`src/rtl/jtsdram_pkg.sv`:
```
// Shared definitions for the SDRAM tester: checker FSM states and the pattern
// LFSR, so the writer and the read-back checker generate identical sequences.
package jtsdram_pkg;

  typedef enum logic [2:0] {
    IDLE,
    REQ,
    WAIT,
    CMP,
    DONE
  } state_t;

  // Fibonacci taps on bits 15, 13, 12 and 10; feedback enters at bit 0
  localparam logic [15:0] LFSR_TAPS = 16'hB400;
  localparam logic [15:0] LFSR_SEED = 16'hACE1;
  localparam int          ERR_W     = 8;

  function automatic logic [15:0] lfsr_next(input logic [15:0] q);
    return {q[14:0], ^(q & LFSR_TAPS)};
  endfunction

endpackage

```
`src/rtl/jtsdram_lfsr.sv`:
```
// Pattern generator shared by the writer and the read-back checker.
// load restarts the sequence at SEED and takes priority over adv.
module jtsdram_lfsr
  import jtsdram_pkg::*;
#(
  parameter logic [15:0] SEED = LFSR_SEED
) (
  input  logic        clk,
  input  logic        rst_n,
  input  logic        load,
  input  logic        adv,
  output logic [15:0] q
);

  always_ff @(posedge clk or negedge rst_n) begin
    if (!rst_n)    q <= SEED;
    else if (load) q <= SEED;
    else if (adv)  q <= lfsr_next(q);
  end

endmodule

```
`src/rtl/jtsdram_rdcheck.sv`:
```
// Read-back checker: walks 0..LAST_ADDR, reads each word and compares it with
// the LFSR pattern, flagging mismatches and read timeouts.
module jtsdram_rdcheck
  import jtsdram_pkg::*;
#(
  parameter int              AW        = 22,
  parameter int              DW        = 16,
  parameter logic [15:0]     SEED      = LFSR_SEED,
  parameter logic [AW-1:0]   LAST_ADDR = {AW{1'b1}},
  parameter int              TMO       = 255
) (
  input  logic             clk,
  input  logic             rst_n,
  input  logic             start,
  input  logic             clr,
  output logic [AW-1:0]    addr,
  output logic             rd,
  input  logic             ack,
  input  logic             rdy,
  input  logic [DW-1:0]    din,
  output logic             bad,
  output logic             busy,
  output logic             done,
  output logic [ERR_W-1:0] err_cnt,
  output logic [AW-1:0]    first_err_addr
);

  // Handshake: rd stays high with addr stable until the cycle ack is seen;
  // rdy marks din valid for exactly one cycle and only counts after ack.
  localparam logic [7:0] TMO_LAST = 8'(TMO - 1);

  state_t        state, state_nx;
  logic [7:0]    tmo_cnt;
  logic [DW-1:0] data_q;
  logic          skip_q;
  logic [15:0]   lfsr_q;
  logic [DW-1:0] expected;
  logic          load, adv, capture, timeout, mismatch, err_now;

  jtsdram_lfsr #(.SEED(SEED)) u_lfsr (
    .clk   (clk),
    .rst_n (rst_n),
    .load  (load),
    .adv   (adv),
    .q     (lfsr_q)
  );

  assign expected = DW'(lfsr_q);

  always_comb begin
    state_nx = state;
    load     = 1'b0;
    capture  = 1'b0;
    timeout  = 1'b0;
    case (state)
      IDLE, DONE: begin
        if (start) begin
          state_nx = REQ;
          load     = 1'b1;
        end
      end
      REQ: begin
        if (ack) begin
          capture  = rdy;
          state_nx = rdy ? CMP : WAIT;
        end
      end
      WAIT: begin
        if (rdy) begin
          capture  = 1'b1;
          state_nx = CMP;
        end else if (tmo_cnt == TMO_LAST) begin
          timeout  = 1'b1;
          state_nx = CMP;
        end
      end
      CMP:     state_nx = (addr == LAST_ADDR) ? DONE : REQ;
      default: state_nx = IDLE;
    endcase
  end

  assign adv      = (state == CMP);
  assign mismatch = (state == CMP) && !skip_q && (data_q != expected);
  assign err_now  = mismatch || timeout;

  assign rd   = (state == REQ);
  assign busy = (state == REQ) || (state == WAIT) || (state == CMP);
  assign done = (state == DONE);

  always_ff @(posedge clk or negedge rst_n) begin
    if (!rst_n) state <= IDLE;
    else        state <= state_nx;
  end

  always_ff @(posedge clk or negedge rst_n) begin
    if (!rst_n) begin
      addr    <= '0;
      tmo_cnt <= '0;
      data_q  <= '0;
      skip_q  <= 1'b0;
    end else begin
      if (load)
        addr <= '0;
      else if (state == CMP && addr != LAST_ADDR)
        addr <= addr + AW'(1);
      if (state == REQ && ack)
        tmo_cnt <= '0;
      else if (state == WAIT)
        tmo_cnt <= tmo_cnt + 8'd1;
      // a timed-out read reaches CMP with nothing worth comparing
      if (capture) begin
        data_q <= din;
        skip_q <= 1'b0;
      end else if (timeout) begin
        skip_q <= 1'b1;
      end
    end
  end

  // An error in the same cycle as clr restarts the record from this error
  always_ff @(posedge clk or negedge rst_n) begin
    if (!rst_n) begin
      bad            <= 1'b0;
      err_cnt        <= '0;
      first_err_addr <= '0;
    end else if (err_now) begin
      bad <= 1'b1;
      if (clr || err_cnt == '0)
        first_err_addr <= addr;
      if (clr)
        err_cnt <= ERR_W'(1);
      else if (err_cnt != '1)
        err_cnt <= err_cnt + ERR_W'(1);
    end else if (clr) begin
      bad            <= 1'b0;
      err_cnt        <= '0;
      first_err_addr <= '0;
    end
  end

endmodule

```
`config.mk`:
```
export PLATFORM = ihp-sg13g2
export DESIGN_NAME = jtsdram_rdcheck
export DESIGN_NICKNAME = d
export VERILOG_FILES = /design/src/rtl/jtsdram_pkg.sv /design/src/rtl/jtsdram_lfsr.sv /design/src/rtl/jtsdram_rdcheck.sv
export SDC_FILE = /design/constraint.sdc
export NUM_CORES = 1
export LEC_CHECK = 0
export ABC_CLOCK_PERIOD_IN_PS = 1800
export BUFFER_PORTS_ARGS = -buffer_cell sg13g2_buf_1
export CORE_MARGIN = 24
export CORE_UTILIZATION = 56
export CTS_CLUSTER_DIAMETER = 80
export DETAILED_ROUTE_END_ITERATION = 8
export PLACE_DENSITY = 0.84
export SYNTH_ARGS = -nofsm -noshare
export SYNTH_HDL_FRONTEND = slang
export SYNTH_SLANG_ARGS = --single-unit
```
`constraint.sdc`:
```
create_clock -name clk -period 1.8 [get_ports clk]
set_input_delay 0.18 -clock clk [delete_from_list [all_inputs] [get_ports clk]]
set_output_delay 0.18 -clock clk [all_outputs]
set_load 0.05 [all_outputs]
```
==> results of run 1 <==
-- logic make-up after synthesis --
family | after synthesis | share of synthesized area
flip-flops | 97 | 0.570
AND/OR/NAND/NOR | 164 | 0.173
multiplexers | 20 | 0.0436
XOR/XNOR | 41 | 0.0714
buffers and inverters | 69 | 0.0662
AO/OA/AOI/OAI | 64 | 0.0753
-- registers in the layout, indices dropped and copies added (netlist names) --
signal,count
addr,22
data_q,16
state,3
err_cnt,8
u_lfsr.q,16
skip_q,1
tmo_cnt,8
first_err_addr,22
bad,1
-- what timing repair did --
action | 4_1_cts | 5_1_grt
hold buffers | 0 | 3
endpoints found under the hold margin | 0 | 3
gates resized for setup | 0 | 0
setup buffers | 0 | 0
-- layer usage --
metal,wire length [um],GRT usage
Metal5,0,0
Metal4,437,0.00235
Metal3,6130,0.106
Metal2,8360,0.190
-- through the flow --
step            util  worst slack [ps]  total power, W
6_report       0.662               165         0.00650
3_3_place_gp   0.625               285         0.00524
2_1_floorplan      -               187         0.00493
5_1_grt        0.662              19.4         0.00681
3_5_place_dp   0.625               193         0.00530
4_1_cts        0.658               167         0.00654
-- power groups by stage --
stage                     combinational (W)  sequential (W)  clock (W)
after floorplan                    0.000968         0.00396          0
final                               0.00140         0.00387    0.00124
after CTS                           0.00140         0.00388    0.00126
after global routing                0.00154         0.00392    0.00135
after detailed placement            0.00139         0.00391          0
after global placement              0.00135         0.00389          0
-- cells in the mapped netlist, drive strengths merged --
cell type / number
or3: 1
inv: 44
dfrbpq: 97
nor2b: 5
or4: 1
a22oi: 8
nor3: 17
o21ai: 35
and4: 10
mux2: 20
xor2: 16
xnor2: 25
nand4: 10
and3: 1
and2: 7
buf: 24
a221oi: 3
nor2: 43
nor4: 5
a21o: 3
a21oi: 15
nand2b: 1
or2: 2
nand2: 51
dlygate4sd2: 1
nand3b: 1
nand3: 9
-- area by class of cell --
| type | instances | area (sq um) | area share |
|---|---|---|---|
| multi-input cells | 289 | 3030 | 0.320 |
| inverters | 44 | 240 | 0.0253 |
| clock buffers | 17 | 392 | 0.0415 |
| repair buffers | 126 | 962 | 0.102 |
| flip-flops and latches | 97 | 4750 | 0.503 |
| clock inverters | 15 | 81.6 | 0.00864 |
-- path summary, 6_finish.rpt --
kind | startpoint | end | slack, ps | cells after the start
worst max-delay path | u_lfsr.q[15] | first_err_addr[9] | 160 | 7
worst min-delay path | din[10] | data_q[10] | 30 | 2
worst max register to register | u_lfsr.q[15] | first_err_addr[9] | 160 | 7
worst min register to register | first_err_addr[10] | first_err_addr[10] | 300 | 2
max in group asynchronous | rst_n | addr[20] | 1100 | 3
min in group asynchronous | rst_n | first_err_addr[8] | 170 | 1
-- worst max-delay path: cells and delay by family (launching register included) --
family,cells,cell delay (ps)
xor gates and xnor gates,1,150
buffers and inverters,1,190
DFF,1,220
and+or+nand+nor,2,440
AOI/OAI and AO/OA,3,480
==> key figures, run 1 <==
Power and ir drop
  • Int Power: 0.00484 W
  • Switch share: 0.256
  • Leakage: approximately 360 nW
  • Net Sw Power: around 0.0017 W
  • Combinational share of power: 0.215
  • PwrDens: about 690 nW/um^2
  • Flop pwr share: 0.595
  • Peak VDD IR: 0.00650 V
  • Clock share of power: 0.190

Clock network
  • Clk buf depth: 2
  • CTS tree: done
  • CTS root buffer: buf_4
  • Clk slew on worst S/H paths: roughly 40 ps
  • Clock Latency Late Sink: around 340 ps
  • Num CTS Buffers: 17
  • H-tree levels: 4
  • TritonCTS Sinks: 97

Synth
  • Syn Nets: ~480
  • Synth top area share: 0.570
  • FF+latch count, synth: 97
  • Yosys top cell by area: dfrbpq_1
  • Synth cell types: 34
  • Sequential share of the synthesized area: 0.570
  • Top cells by area, synth: dfrbpq_1 57%, nand2_1 4.4%, mux2_1 4.4%
  • Mapped Area: around 8300 sq um
  • Cells after synthesis: between 400 and 500
  • YS warnings: 1
  • Syn Area/Cell: approximately 18 sq um

Hold path
  • HP Class: primary input to flop

Layout
  • Fillers: 663
  • P&R area growth vs syn: 13.5%
  • Fraction of layout cells with a size suffix above 1: 0.0442
  • Commonest non-fill, non-tap cell in the layout: buf_1
  • Final non-filler cell total: a little under 600
  • Final instance area: roughly 9500 sq um
  • Inserted Diodes: 0
  • # nets final: 597
  • Most frequent cells in the layout: 120 x buf_1, 97 x dfrbpq_1, 59 x inv_1, 51 x nand2_1, 42 x nor2_1

Outcome
  • Failing checks: fanout limit
  • Status: complete, but fails checks

Drt
  • Via count: 3484
  • Vias per inst: 5.93
  • Wirelength per Cell: about 25 um
  • Initial DRC count: 222
  • Final ANT Viol Nets: 0
  • Post-Route WL: 14.9 mm
  • # DRC: 0
  • Iteration count of the initial detailed-routing pass: 4

STA
  • Worst Max-Slew Pin Slew: between 300 and 400 ps
  • Achievable Freq: approximately 600 MHz
  • Max-slew violations: 0
  • RSZ-0062 raised after global routing: no
  • Final setup violating endpoints: 0
  • Final worst path period share: 0.908
  • Max-fanout violation count: 1
  • Max_slew headroom: 0.873
  • Final Hold Viols: 0
  • Final hold slack: 27.7 ps
  • Sum Neg Setup Slack: 0 ps
  • Clk_skew: ~7 ps
  • Minimum clock period: approximately 1600 ps

Die
  • N_taps: 0
  • CORE AREA: between 10000 and 15000 sq um
  • Cell row count: 31
  • Initial core utilization: 0.583
  • Chip Width: approximately 170 um
  • DIE HEIGHT: between 150 and 200 um
  • # IOs: 78
  • Die area: slightly below 30000 sq um

Placement
  • Dpl cells: roughly 550
  • Gpl congestion: about 0.53
  • IO buf count: 77
  • Dpl hpwl: between 10 and 15 mm
  • Dpl cell area: 8930 sq um

Job
  • Max-cap viol count: 0

Setup path
  • Kind of critical path: flop to flop
  • CP Data Required Time: 2000 ps
  • Arrival @ worst endpoint: ~1800 ps
  • Crit-path cells: xor2_1 > nand4_1 > nor4_1 > o21ai_1 > a21o_1 > buf_1 > o21ai_1
  • CP max-delay cell: nor4_1
  • CP max stage delay: approximately 300 ps
  • CP startpoint kind: flop
  • Most used cell, CP: o21ai_1
  • Setup crit end kind: flop
  • Max FO, Critical Path: 8

Global routing
  • First-pass GRT wire length: roughly 24 mm
  • Remaining Overflow, GRT: 0
  • Initial antenna violation count: 0
  • Pin count of the biggest net entering global routing: 17
  • GRT Resource Usage Total: 0.0721
  • Vias in the first global route: around 3.6k
Power figures use the tool's default switching activity.
==> inputs of run 2 (changes only) <==
ABC_AREA = 1   (was unset)
CORE_UTILIZATION = 57   (was 56)
PLACE_DENSITY = 0.85   (was 0.84)
==> run 2 against run 1 <==
The flow still finishes with violations (fanout limit). Sequential share of layout area down 2.5 points. Clock power is essentially flat. First-iteration DRC count rose by 11%. Sequential cell count unchanged. Synthesized cell count increased by 15%. Combinational power rose by 40%. Power grew 11%. Critical path type unchanged. Critical endpoint is now addr[17].
==> key figures, run 2 <==
Setup path
  • CP max stage delay: roughly 190 ps
  • CP startpoint kind: flop
  • Setup crit end kind: flop
  • Buffer and inverter count on the worst path: 2
  • CP max-delay cell: dfrbpq_2
  • Arrival @ worst endpoint: slightly below 2000 ps
  • CP Data Required Time: 2020 ps
  • Kind of critical path: flop to flop
  • Max FO, Critical Path: 7
  • Worst path top cell family by delay: simple AND/OR/NAND/NOR gates
  • Crit-path cells: nand2_2 > nor3_2 > nand4_1 > nor3_2 > nand4_1 > nor3_2 > nand4_1 > nor3_2 > nand4_1 > nand2_2 > buf_2 > buf_8 > nand3_1 > nand2_1

Synth
  • List of most frequent post-synthesis cells: 97 x dfrbpq_1, 71 x inv_1, 70 x nand2_1, 50 x o21ai_1, 46 x nand3_1
  • FF+latch count, synth: 97
  • Ys flop type: dfrbpq_1
  • Syn Area/Cell: between 15 and 20 sq um
  • YS warnings: 1
  • Cells after synthesis: approximately 520
  • Sequential share of the synthesized area: 0.557
  • Top cells by area, synth: dfrbpq_1 56%, nand2_1 6.0%, o21ai_1 5.3%
  • Top-count cell post-synth: dfrbpq_1
  • Yosys top cell by area: dfrbpq_1
  • Syn Nets: 544
  • Synth top area share: 0.557
  • Mapped Area: approximately 8500 sq um
  • Synth cell types: 26

Power and ir drop
  • PwrDens: 722 nW/um^2
  • Switch share: 0.290
  • Overall power: approximately 0.007 W
  • Net Sw Power: around 0.0021 W
  • Flop pwr share: 0.555
  • Clock share of power: 0.172
  • Combinational share of power: 0.273
  • Int Power: 0.00511 W
  • Leakage: between 300 and 400 nW
  • Peak VDD IR: roughly 0.0062 V

Layout
  • Reg area: around 4800 sq um
  • P&R area growth vs syn: 16.7%
  • Commonest non-fill, non-tap cell in the layout: buf_1
  • Fraction of layout cells with a size suffix above 1: 0.0799
  • Most frequent cells in the layout: 132 x buf_1, 92 x dfrbpq_1, 85 x inv_1, 70 x nand2_1, 50 x o21ai_1
  • Area of the multi-input gates: 3210 sq um
  • # nets final: just under 700
  • Fillers: between 600 and 700
  • Final instance area: around 10000 sq um
  • Top flop regs: addr: 22 flops, first_err_addr: 22 flops
  • Inserted Diodes: 0

Die
  • Cell row count: 31
  • # IOs: 78
  • DIE HEIGHT: 170 um
  • N_taps: 0
  • CORE AREA: around 14000 sq um
  • Chip Width: 170 um
  • Initial core utilization: 0.598
  • Die area: roughly 29000 sq um

Clock network
  • Hold Buf Count CTS: 0
  • CTS tree: done
  • Clk buf depth: 2
  • H-tree levels: 4
  • CTS root buffer: buf_4
  • Clk slew on worst S/H paths: 40 ps
  • Clock Latency Late Sink: about 340 ps
  • TritonCTS Sinks: 97
  • Num CTS Buffers: 17

Drt
  • Initial DRC count: approximately 250
  • Final ANT Viol Nets: 0
  • Wirelength per Cell: 23.5 um
  • Via count: just under 4k
  • # DRC: 0
  • Post-Route WL: 15.9 mm
  • Iteration count of the initial detailed-routing pass: 4
  • Vias per inst: 5.74

Hold path
  • HP Class: primary input to flop

Job
  • Max-cap viol count: 0

Global routing
  • Vias in the first global route: 3980
  • Pin count of the biggest net entering global routing: 17
  • First-pass GRT wire length: approximately 25 mm
  • Initial antenna violation count: 0
  • GRT Resource Usage Total: 0.0756
  • Remaining Overflow, GRT: 0

Placement
  • Dpl hpwl: 12.6 mm
  • Dpl cell area: 9400 sq um
  • Gpl congestion: 0.527
  • IO buf count: 77
  • DP Worst Slack: -22.8 ps

STA
  • RSZ-0062 raised after global routing: yes
  • Max_slew headroom: 0.854
  • Clk_skew: a little over 7 ps
  • Max-slew violations: 0
  • Achievable Freq: roughly 570 MHz
  • Final WS setup: about 45 ps
  • Final worst path period share: 0.975
  • Minimum clock period: around 1800 ps
  • Worst Max-Slew Pin Slew: roughly 360 ps
  • Final setup violating endpoints: 0
  • Final Hold Viols: 0
  • Max-fanout violation count: 1

Outcome
  • Failing checks: fanout limit
  • Status: complete, but fails checks
==> run 2: worst reg2reg max path, stage delays in order (launching register included) <==
cell      delay (ps)
dfrbpq_2         190
nand2_2           60
nor3_2            80
nand4_1          150
nor3_2           110
nand4_1          150
nor3_2           110
nand4_1          160
nor3_2           110
nand4_1          150
nand2_2           80
buf_2             90
buf_8             70
nand3_1           70
nand2_1           50
==> run 2: layer usage <==
layer / GRT usage / vias up / routed length, um
Metal5: 0 / - / 0
Metal4: 0.000312 / 0 / 421
Metal3: 0.114 / 85 / 6790
Metal2: 0.198 / 1709 / 8690
Metal1: - / 2087 / -
==> run 2: final cells by class <==
type	count	area share
Multi-Input combinational cell	332	0.322
Timing Repair Buffer	144	0.114
Clock inverter	15	0.00819
Sequential cell	97	0.478
Clock buffer	17	0.0393
Inverter	71	0.0390
==> run 2: stage by stage <==
stage	hold WS, ps	setup TNS (ps)	std cells	utilization
finish	25.6	0	676	0.697
global route	10.4	-3220	676	0.697
CTS	16.2	0	673	0.692
detailed placement	281	-139	640	0.658
global placement	274	0	640	0.658
floorplan	262	-7700	522	-
==> run 2: power by group through the flow <==
stage / sequential (W) / combinational (W) / clock [W]
floorplan: 0.00425 / 0.00110 / 0
global placement: 0.00401 / 0.00181 / 0
detailed placement: 0.00403 / 0.00188 / 0
CTS: 0.00400 / 0.00191 / 0.00126
global route: 0.00404 / 0.00216 / 0.00134
finish: 0.00400 / 0.00196 / 0.00124
==> run 2: what timing repair did <==
item / CTS / global route
pin swaps: 0 / 2
gates resized for setup: 4 / 9
setup buffers: 1 / 3
cloned: 0 / 0
endpoints found under the setup margin: 17 / 30
==> run 2: worst paths after layout <==
check	end	startpoint	slack (ps)	cells past startpoint
worst max-delay path	addr[17]	addr[0]	50	14
worst min-delay path	data_q[12]	din[12]	30	3
worst max register to register	addr[17]	addr[0]	50	14
worst min register to register	tmo_cnt[7]	tmo_cnt[7]	290	1
max in group asynchronous	first_err_addr[7]	rst_n	1160	4
min in group asynchronous	addr[4]	rst_n	230	2
==> run 2: logic make-up after synthesis <==
family	after synthesis	synth area share
AND/OR/NAND/NOR	228	0.231
flip-flops	97	0.557
XOR/XNOR	23	0.0391
AO/OA/AOI/OAI	66	0.0721
multiplexers	15	0.0319
buffers and inverters	93	0.0691
==> inputs of run 3 (changes only) <==
CORE_UTILIZATION = 55   (was 57)
PLACE_DENSITY = 0.83   (was 0.85)
==> run 3 against run 2 <==
The run ends with fanout limit, setup timing unresolved. Wire length increased by 2.9%. Combinational power is essentially flat. Core utilization fell by 3.3 points. Die area grew 2.6%. Worst setup slack worse by 74 ps. Critical endpoint is now addr[3]. First-iteration DRC count up 22%. Sequential power hardly changed. Highest routed layer is now Metal5.
==> key figures, run 3 (same netlist as run 2, synthesis figures left out) <==
STA
  • Final Hold Viols: 0
  • Final worst path period share: 1.02
  • RSZ-0062 raised after global routing: yes
  • Max_slew headroom: 0.895
  • Sum Neg Setup Slack: -221 ps
  • Max-fanout violation count: 1
  • Achievable Freq: ~550 MHz
  • Final setup violating endpoints: 15
  • Minimum clock period: between 1500 and 2000 ps
  • Max-slew violations: 0
  • Clk_skew: roughly 4.6 ps
  • Worst Max-Slew Pin Slew: roughly 260 ps
  • Final WS setup: -28.5 ps

Layout
  • Inserted Diodes: 0
  • Commonest non-fill, non-tap cell in the layout: buf_1
  • Area of the multi-input gates: ~3200 sq um
  • Final non-filler cell total: a little under 700
  • P&R area growth vs syn: 17.1%
  • # nets final: around 690
  • Fillers: slightly above 700
  • Reg area: about 4800 sq um
  • Most frequent cells in the layout: 140 x buf_1, 93 x dfrbpq_1, 84 x inv_1, 68 x nand2_1, 50 x o21ai_1
  • Top flop regs: addr: 22 flops, first_err_addr: 22 flops
  • Fraction of layout cells with a size suffix above 1: 0.0806
  • Final instance area: roughly 10000 sq um

Hold path
  • Hold path endpoint: data_q[12]
  • Hold_sp: din[12]
  • Hold depth: 3
  • HP Class: primary input to flop

Placement
  • Dpl hpwl: ~13 mm
  • Dpl cells: approximately 640
  • Dpl cell area: around 9400 sq um
  • Gpl congestion: between 0.5 and 0.6
  • IO buf count: slightly below 80
  • DP Worst Slack: -53.7 ps

Die
  • # IOs: 78
  • N_taps: 0
  • Cell row count: 32
  • DIE HEIGHT: between 150 and 200 um
  • Initial core utilization: 0.568
  • Die area: between 20000 and 30000 sq um
  • Chip Width: between 150 and 200 um
  • CORE AREA: about 15000 sq um

Setup path
  • CP startpoint kind: flop
  • Arrival @ worst endpoint: between 2000 and 2500 ps
  • Max FO, Critical Path: 7
  • Worst R2R Start: addr[0]
  • Setup crit end kind: flop
  • Worst reg2reg setup slack: -30 ps
  • CP max stage delay: roughly 190 ps
  • Worst path top cell family by delay: simple AND/OR/NAND/NOR gates
  • Crit-path cells: nand2_2 > nor3_2 > nand4_1 > nor3_2 > nand4_1 > nor3_2 > nand4_1 > nor3_2 > nand4_1 > nand2_2 > nand2_2 > buf_4 > nand2_1 > nand2_1
  • Worst R2R Path Depth: 14
  • R2r endpoint: addr[3]
  • CP max-delay cell: dfrbpq_2
  • Critical path depth: 14
  • Buffer and inverter count on the worst path: 1
  • Kind of critical path: flop to flop
  • CP Data Required Time: just over 2000 ps

Drt
  • Iteration count of the initial detailed-routing pass: 4
  • Post-Route WL: approximately 16 mm
  • Vias per inst: about 6.0
  • Initial DRC count: 301
  • Final ANT Viol Nets: 0
  • Metal3 WL: between 6 and 7 mm
  • Wirelength per Cell: 24.0 um
  • Metal4 routed WL: about 870 um
  • Via count: ~4.1k
  • Metal2 WL: around 8.7 mm
  • # DRC: 0

Job
  • Max-cap viol count: 0

Clock network
  • Clk slew on worst S/H paths: approximately 40 ps
  • H-tree levels: 4
  • Num CTS Buffers: 17
  • TritonCTS Sinks: 97
  • CTS root buffer: buf_4
  • Clock Latency Late Sink: roughly 330 ps
  • Clk buf depth: 2
  • CTS tree: done
  • Hold Buf Count CTS: 0

Outcome
  • Failing checks: fanout limit, setup timing
  • Status: complete, but fails checks

Power and ir drop
  • Peak VDD IR: about 0.012 V
  • Overall power: between 0.007 and 0.008 W
  • PwrDens: about 700 nW/um^2
  • Leakage: about 370 nW

Global routing
  • Pin count of the biggest net entering global routing: 17
  • First-pass GRT wire length: approximately 26 mm
  • Initial antenna violation count: 0
  • Vias in the first global route: just under 4k
  • Remaining Overflow, GRT: 0
  • GRT Resource Usage Total: 0.0759
==> run 3: layer usage <==
| layer | vias up | share of wire | track usage |
|---|---|---|---|
| Metal1 | 2086 | - | - |
| Metal2 | 1836 | 0.53 | 0.200 |
| Metal3 | 141 | 0.41 | 0.112 |
| Metal4 | 3 | 0.053 | 0.00153 |
| Metal5 | - | 0.00037 | 0 |
==> run 3: power breakdown <==
group | internal [W] | switching [W]
Clock | 0.000695 | 0.000541
Combinational | 0.000708 | 0.00123
Sequential | 0.00370 | 0.000328
==> run 3: area by class of cell <==
cell class / instances / area share
Clock buffer: 17 / 0.0392
Clock inverter: 15 / 0.00817
Inverter: 71 / 0.0390
Multi-Input combinational cell: 332 / 0.323
Sequential cell: 97 / 0.476
Timing Repair Buffer: 150 / 0.115
==> run 3: metrics by stage <==
stage / util / hold WS (ps)
after floorplan: - / 262
after global placement: 0.624 / 277
after detailed placement: 0.624 / 288
after CTS: 0.657 / 7.96
after global routing: 0.665 / 0.241
final: 0.665 / 27.5
==> run 3: tightest hold or removal path: cells and delay by family <==
kind | cells | cell delay (ps)
AOI/OAI and AO/OA | 1 | 30
buffers and inverters | 1 | 50
and+or+nand+nor | 1 | 60
==> run 3: how the worst max path moves through the flow <==
stage | start | endpoint | slack (ps)
3_5_place_dp | addr[2] | addr[13] | -50
3_3_place_gp | addr[3] | addr[12] | 60
2_1_floorplan | addr[0] | addr[13] | -380
5_1_grt | addr[3] | addr[11] | -240
6_report | addr[0] | addr[3] | -30
4_1_cts | addr[2] | addr[4] | 4
==> run 3: what timing repair did <==
item | in CTS | in global routing
resized for setup | 7 | 10
setup buffers | 2 | 8
endpoints found under the setup margin | 19 | 47
pin swaps | 0 | 4
